### config.mk
export PLATFORM = asap7
export DESIGN_NAME = xgriscv_wb_queue
export DESIGN_NICKNAME = d
export VERILOG_FILES = /design/src/rtl/xgriscv_wb_queue_pkg.sv /design/src/rtl/xgriscv_wbq_fwd.sv /design/src/rtl/xgriscv_wb_queue.sv
export SDC_FILE = /design/constraint.sdc
export NUM_CORES = 1
export LEC_CHECK = 0
export BUFFER_PORTS_ARGS = -buffer_cell BUFx2_ASAP7_75t_R
export CAP_MARGIN = 20
export CORE_ASPECT_RATIO = 0.75
export CORE_MARGIN = 1.2
export CORE_UTILIZATION = 30
export CORNER = WC
export CTS_CLUSTER_SIZE = 14
export DETAILED_ROUTE_END_ITERATION = 16
export PLACE_DENSITY_LB_ADDON = 0.08
export SKIP_LAST_GASP = 1
export SLEW_MARGIN = 20
export SYNTH_ARGS = -nofsm -noshare
export SYNTH_HDL_FRONTEND = slang
export SYNTH_SLANG_ARGS = --single-unit
### constraint.sdc
# times in ps, capacitances in fF
create_clock -name clk -period 1470 [get_ports clk]
set_input_delay 220.5 -clock clk [delete_from_list [all_inputs] [get_ports clk]]
set_output_delay 220.5 -clock clk [all_outputs]
set_load 3 [all_outputs]
### src/rtl/xgriscv_wb_queue_pkg.sv
// ---------------------------------------------------------------------------
// xgriscv_wb_queue_pkg
//   Shared types and widths for the write-back queue.
//
//   Core-wide width macros normally come from xgriscv_defines.v:
//     RFIDX_WIDTH, XLEN, ADDR_SIZE, RFREG_NUM, WBQ_DEPTH_DEFAULT
//   Each macro is given a fallback value here only when it is not already
//   defined, so a core build that pulls in xgriscv_defines.v first keeps
//   its own values.
//
//   Optional feature macro: WBQ_FWD_EN (decode-stage forwarding, see top).
// ---------------------------------------------------------------------------
`ifndef RFIDX_WIDTH
`define RFIDX_WIDTH 5
`endif
`ifndef XLEN
`define XLEN 32
`endif
`ifndef ADDR_SIZE
`define ADDR_SIZE 32
`endif
`ifndef RFREG_NUM
`define RFREG_NUM 32
`endif
`ifndef WBQ_DEPTH_DEFAULT
`define WBQ_DEPTH_DEFAULT 4
`endif

package xgriscv_wb_queue_pkg;

  localparam int RFIDX_W = `RFIDX_WIDTH;
  localparam int XLEN_W  = `XLEN;
  localparam int ADDR_W  = `ADDR_SIZE;
  localparam int RF_NUM  = `RFREG_NUM;

  // One queued register-file write.
  typedef struct packed {
    logic [RFIDX_W-1:0] rd;
    logic [XLEN_W-1:0]  data;
    logic [ADDR_W-1:0]  pc;
  } wbq_entry_t;

endpackage

### src/rtl/xgriscv_wbq_fwd.sv
// ---------------------------------------------------------------------------
// xgriscv_wbq_fwd
//   Combinational youngest-match search over the write-back queue entries.
//   Walks the live window from head (oldest) to head+count-1 (youngest);
//   a later match overrides an earlier one, so the youngest write wins.
//
//   Ports:
//     ent_rd / ent_data  in   per-slot destination register and data
//     head               in   index of the oldest live entry
//     count              in   number of live entries
//     rs                 in   decode read address (x0 never hits)
//     hit                out  a live entry targets rs
//     data               out  youngest matching data, 0 when no hit
// ---------------------------------------------------------------------------
module xgriscv_wbq_fwd
  import xgriscv_wb_queue_pkg::*;
#(
  parameter int DEPTH = 4,
  parameter int PW    = $clog2(DEPTH),
  parameter int CW    = $clog2(DEPTH + 1)
) (
  input  logic [RFIDX_W-1:0] ent_rd   [DEPTH],
  input  logic [XLEN_W-1:0]  ent_data [DEPTH],
  input  logic [PW-1:0]      head,
  input  logic [CW-1:0]      count,
  input  logic [RFIDX_W-1:0] rs,
  output logic               hit,
  output logic [XLEN_W-1:0]  data
);

  logic [PW-1:0] idx;

  always_comb begin
    hit  = 1'b0;
    data = '0;
    idx  = '0;
    for (int k = 0; k < DEPTH; k++) begin
      idx = head + PW'(k);
      if ((CW'(k) < count) && (ent_rd[idx] == rs) && (rs != '0)) begin
        hit  = 1'b1;
        data = ent_data[idx];
      end
    end
  end

endmodule

### src/rtl/xgriscv_wb_queue.sv
// ---------------------------------------------------------------------------
// xgriscv_wb_queue
//   In-order write-back queue feeding the register file write port. Two
//   producers: port A (in-order pipeline) and port B (long-latency unit).
//   One entry drains per cycle while the queue is non-empty.
//
//   Ports:
//     clk, reset                 clock, synchronous active-high reset
//     a_valid/a_ready/a_rd/a_data/a_pc   port A request
//     b_valid/b_ready/b_rd/b_data/b_pc   port B request
//     write, writeaddress, writedata, pc register-file write (head entry)
//     empty                      queue holds no entries
//     rs1, rs2                   decode read addresses
//     fwd1_hit/fwd1_data, fwd2_hit/fwd2_data  forwarding results
//
//   Macro WBQ_FWD_EN: when defined, forwarding search logic is built;
//   otherwise the fwd outputs are tied to 0 and decode stalls on !empty.
// ---------------------------------------------------------------------------
module xgriscv_wb_queue
  import xgriscv_wb_queue_pkg::*;
#(
  parameter int DEPTH = `WBQ_DEPTH_DEFAULT
) (
  input  logic               clk,
  input  logic               reset,
  input  logic               a_valid,
  output logic               a_ready,
  input  logic [RFIDX_W-1:0] a_rd,
  input  logic [XLEN_W-1:0]  a_data,
  input  logic [ADDR_W-1:0]  a_pc,
  input  logic               b_valid,
  output logic               b_ready,
  input  logic [RFIDX_W-1:0] b_rd,
  input  logic [XLEN_W-1:0]  b_data,
  input  logic [ADDR_W-1:0]  b_pc,
  output logic               write,
  output logic [RFIDX_W-1:0] writeaddress,
  output logic [XLEN_W-1:0]  writedata,
  output logic [ADDR_W-1:0]  pc,
  output logic               empty,
  input  logic [RFIDX_W-1:0] rs1,
  input  logic [RFIDX_W-1:0] rs2,
  output logic               fwd1_hit,
  output logic [XLEN_W-1:0]  fwd1_data,
  output logic               fwd2_hit,
  output logic [XLEN_W-1:0]  fwd2_data
);

  localparam int PW = $clog2(DEPTH);
  localparam int CW = $clog2(DEPTH + 1);

  logic [PW-1:0] head_q, head_d;
  logic [PW-1:0] tail_q, tail_d;
  logic [PW-1:0] a_slot;
  logic [CW-1:0] count_q, count_d;

  logic a_enq, b_enq, deq;
  logic [DEPTH-1:0] a_we, b_we;

  wbq_entry_t entry_q [DEPTH];
  wbq_entry_t a_entry, b_entry;

  // Registered copy of the head slot so the write outputs come straight
  // from flops, reset to 0, and hold their last value while empty.
  wbq_entry_t head_out_q, head_out_d;

  assign a_entry = '{rd: a_rd, data: a_data, pc: a_pc};
  assign b_entry = '{rd: b_rd, data: b_data, pc: b_pc};

  // Readiness looks only at registered count: a pop in the same cycle does
  // not free a slot. A needs two free slots when B may take one of them.
  always_comb begin
    b_ready = (count_q < CW'(DEPTH));
    a_ready = (count_q <= CW'(DEPTH - 2)) ||
              ((count_q == CW'(DEPTH - 1)) && !b_valid);
    // x0 writes are handshaken but never stored.
    b_enq   = b_valid && b_ready && (b_rd != '0);
    a_enq   = a_valid && a_ready && (a_rd != '0);
    deq     = (count_q != '0);
    // B issued earlier, so it takes the older slot.
    a_slot  = tail_q + PW'(b_enq);
    tail_d  = tail_q + PW'(a_enq) + PW'(b_enq);
    head_d  = head_q + PW'(deq);
    count_d = count_q + CW'(a_enq) + CW'(b_enq) - CW'(deq);
  end

  for (genvar gi = 0; gi < DEPTH; gi++) begin : g_we
    assign b_we[gi] = b_enq && (tail_q == PW'(gi));
    assign a_we[gi] = a_enq && (a_slot == PW'(gi));
  end

  // Next head view: the slot at head_d, bypassing a write landing there
  // in this same cycle (needed when the queue was empty or nearly so).
  always_comb begin
    head_out_d = head_out_q;
    if (count_d != '0) begin
      head_out_d = entry_q[head_d];
      if (b_we[head_d]) head_out_d = b_entry;
      if (a_we[head_d]) head_out_d = a_entry;
    end
  end

  // Entry storage is not reset; only live entries are ever observed.
  always_ff @(posedge clk) begin
    for (int i = 0; i < DEPTH; i++) begin
      if (b_we[i]) entry_q[i] <= b_entry;
      if (a_we[i]) entry_q[i] <= a_entry;
    end
  end

  always_ff @(posedge clk) begin
    if (reset) begin
      head_q     <= '0;
      tail_q     <= '0;
      count_q    <= '0;
      head_out_q <= '0;
    end else begin
      head_q     <= head_d;
      tail_q     <= tail_d;
      count_q    <= count_d;
      head_out_q <= head_out_d;
    end
  end

  assign write        = (count_q != '0);
  assign empty        = (count_q == '0);
  assign writeaddress = head_out_q.rd;
  assign writedata    = head_out_q.data;
  assign pc           = head_out_q.pc;

`ifdef WBQ_FWD_EN
  logic [RFIDX_W-1:0] ent_rd   [DEPTH];
  logic [XLEN_W-1:0]  ent_data [DEPTH];

  for (genvar gi = 0; gi < DEPTH; gi++) begin : g_fwd_view
    assign ent_rd[gi]   = entry_q[gi].rd;
    assign ent_data[gi] = entry_q[gi].data;
  end

  xgriscv_wbq_fwd #(.DEPTH(DEPTH), .PW(PW), .CW(CW)) u_fwd1 (
    .ent_rd   (ent_rd),
    .ent_data (ent_data),
    .head     (head_q),
    .count    (count_q),
    .rs       (rs1),
    .hit      (fwd1_hit),
    .data     (fwd1_data)
  );

  xgriscv_wbq_fwd #(.DEPTH(DEPTH), .PW(PW), .CW(CW)) u_fwd2 (
    .ent_rd   (ent_rd),
    .ent_data (ent_data),
    .head     (head_q),
    .count    (count_q),
    .rs       (rs2),
    .hit      (fwd2_hit),
    .data     (fwd2_data)
  );
`else
  logic unused_rs;
  assign unused_rs = ^{rs1, rs2};
  assign fwd1_hit  = 1'b0;
  assign fwd2_hit  = 1'b0;
  assign fwd1_data = '0;
  assign fwd2_data = '0;
`endif

endmodule

==> results.py <==
metrics = {
    "status": {
        "outcome": "completed",
    },
    "timing": {
        "fmax_mhz": 1030,
        "drv_slew": 0,
        "period_share": 0.657,
        "setup_violations": 0,
        "whs_ps": 77.1,
        "rsz0062_at_grt": "no",
        "max_slew_margin": 0.237,
        "clock_skew_ps": 16.1,
        "tightest_slew_ps": 244,
        "fin_crit_ps": 966,
        "finalHoldViolations": 0,
        "fin_setup_tns_ps": 0,
    },
    "floorplanning": {
        "std_cell_rows": 95,
        "ios": 291,
        "coreArea_um2": 885,
        "die_y_um": 28.4,
        "fp.dieArea_mm2": 0.00105,
        "floorplan.initialDensity": 0.304,
        "die-width_um": 37.0,
    },
    "routing": {
        "first_iter_violations": 998,
        "drt_pass1_iterations": 5,
        "drc": 0,
        "wl_m2_mm": 3.74,
        "ant_nets": 0,
        "wl_m4_um": 837,
        "post_drt_wl_per_cell_um": 3.74,
        "wl_mm": 9.02,
        "wl_m3_mm": 4.05,
        "viasPerCell": 8.77,
        "vias": 21200,
    },
    "critical_path": {
        "critPathRequiredTime_ps": 1582,
        "cp_max_fo": 70,
        "critPathKind": "in2reg",
        "startpoint_type": "input port",
        "worst-endpoint-arrival_ps": 1079,
        "r2r_slack_ps": 527,
        "endpoint": "writedata[13]",
        "worstReg2RegEnd": "writedata[13]",
        "reg2reg_depth": 10,
        "r2r-start": "count_q[2]",
        "end_kind": "flip-flop",
        "critPathLaunch": "a_rd[0]",
    },
    "pwr": {
        "p_int_mw": 1.00,
        "ir_worst_vdd_v": 0.00214,
        "clkPwrFrac": 0.114,
        "seqPwrFrac": 0.316,
        "p_leak_nw": 3060,
        "power.switching_mw": 0.634,
        "power.density_mw_per_mm2": 5650,
        "comb_power_share": 0.570,
        "swShare": 0.386,
    },
    "logic_synthesis": {
        "yosys.area.top_type": "DFFHQNx1",
        "postSynthCellCount": 2073,
        "synthFlopType": "DFFHQNx1",
        "postSynth.asyncResetShare": 0,
        "syn_area_um2": 269,
        "synth_seq_cells": 352,
        "synthDominantCellAreaShare": 0.381,
        "synth_area_leaders": "DFFHQNx1, AO221x1, NOR2x1",
        "yosysUniqueCellTypes": 36,
        "yosysSeqAreaShare": 0.381,
        "synth.most_common_cell": "DFFHQNx1",
        "yosys_warnings": 1,
        "synth_commonest_cells": "DFFHQNx1, NOR2x1, AO221x1",
        "syn_area_per_cell_um2": 0.130,
    },
    "layout": {
        "fin_nets": 2328,
        "fin_util": 0.328,
        "layout-drive-gt1-share": 0.221,
        "area_delta_synth_final_pct": 7.85,
        "antennaDiodeCount": 0,
        "nFillCells": 4124,
    },
    "clock_tree": {
        "clock_latency_ps": 145,
        "cts_hold_buffers": 0,
        "tritoncts": "built",
        "numCtsBuffers": 29,
        "cts_repair_resize_count": 0,
        "clock_sinks": 352,
        "root_buffer": "BUFx8",
        "clk_pin_slew_ps": 20,
        "cts_htree_levels": 1,
        "cts_buffer_depth": 3,
        "cts_setup_buffers": 0,
    },
    "global_routing": {
        "grt_pass1_vias": 19100,
        "globalRouteOverflowTotal": 0,
        "grt_max_degree": 99,
        "track_usage": 0.0993,
        "grt_pass1_wl_mm": 12.6,
    },
    "placed_design": {
        "io_buffer_count": 214,
        "place_congestion": 0.537,
        "dp_hpwl_mm": 4.99,
    },
    "run": {
        "maxCapViolations": 0,
    },
    "worst_hold_path": {
        "hold_path.class": "reg2reg",
    },
}
[power groups by stage]
stage | Sequential [mW] | Clock [mW] | Combinational [mW]
after floorplan | 0.517 | 0 | 0.800
after global placement | 0.525 | 0 | 0.914
after detailed placement | 0.525 | 0 | 0.924
after CTS | 0.518 | 0.190 | 0.928
after global routing | 0.525 | 0.198 | 0.987
final | 0.518 | 0.187 | 0.936
[worst min path at each step]
stage,startpoint,to,slack (ps),cells after the start
3_5_place_dp,entry_q[3][67],entry_q[3][67],77,1
4_1_cts,entry_q[3][67],entry_q[3][67],78,1
6_report,entry_q[3][67],entry_q[3][67],77,1
3_3_place_gp,entry_q[3][67],entry_q[3][67],77,1
2_1_floorplan,entry_q[3][67],entry_q[3][67],74,1
5_1_grt,entry_q[3][67],entry_q[3][67],81,1
[registers in the layout, indices dropped and copies added, names as in the netlist]
signal,cells
writedata,32
entry_q,276
pc,32
tail_q,2
count_q,3
head_q,2
writeaddress,5
[placed cells by master, fill, tap and decap left out, types with 2 or more instances in the layout]
cell,count
FAx1,2
AO32x1,2
NOR2x1,281
BUFx3,16
BUFx8,3
OA211x2,139
OA21x2,3
NAND3x1,3
INVx1,216
AND2x2,10
OAI22x1,69
AOI21x1,68
AO221x1,274
OR5x1,2
OR3x1,139
NAND2x1,70
OAI21x1,3
AOI211x1,3
BUFx2,223
TIELOx1,66
DFFHQNx1,352
OR2x2,5
BUFx6f,10
BUFx12f,3
NAND2x2,2
XNOR2x2,7
BUFx5,11
AO21x1,130
AND4x1,4
AO21x2,11
AND3x1,6
BUFx16f,28
BUFx12,3
[critical path: stages]
cell     delay [ps]
BUFx2            35
OR5x1            82
OA211x2          88
XNOR2x2          55
FAx1            169
AND3x1           51
AO221x2          64
BUFx6f           80
NOR2x1           38
BUFx3            94
AO21x1           53
[kinds of logic after synthesis]
kind of cell / share of synthesized area
other: 0.000162
XOR/XNOR: 0.00482
AND/OR/NAND/NOR: 0.172
AO/OA/AOI/OAI: 0.329
flip-flops: 0.381
buffers and inverters: 0.112
adder cells (fa/ha/maj): 0.00152
[cell type report]
| type | instances | area [um^2] | area share |
|---|---|---|---|
| inverters | 218 | 9.58 | 0.0330 |
| clock buffers | 29 | 8.86 | 0.0305 |
| tie cells | 66 | 2.89 | 0.00994 |
| well taps | 238 | 6.94 | 0.0239 |
| clock inverters | 1 | 0.350 | 0.00120 |
| flip-flops and latches | 352 | 103 | 0.353 |
| repair buffers | 269 | 22.7 | 0.0782 |
| multi-input cells | 1238 | 137 | 0.470 |
[per-layer routing]
layer	GRT usage	part of all wire	up-vias
M1	-	-	7501
M2	0.250	0.41	11900
M3	0.190	0.45	1494
M4	0.0205	0.093	263
M5	0.0253	0.044	0
M6	0	0	0
M7	0	0	-
[metrics by stage]
| stage | total power, mW | worst slack, ps | cell area, um^2 | instances |
|---|---|---|---|---|
| floorplan | 1.32 | 559 | 272 | 2138 |
| global placement | 1.44 | 380 | 278 | 2365 |
| detailed placement | 1.45 | 372 | 279 | 2371 |
| CTS | 1.64 | 521 | 288 | 2401 |
| global route | 1.71 | 479 | 291 | 2411 |
| finish | 1.64 | 504 | 291 | 2411 |
Power figures use the tool's default switching activity.
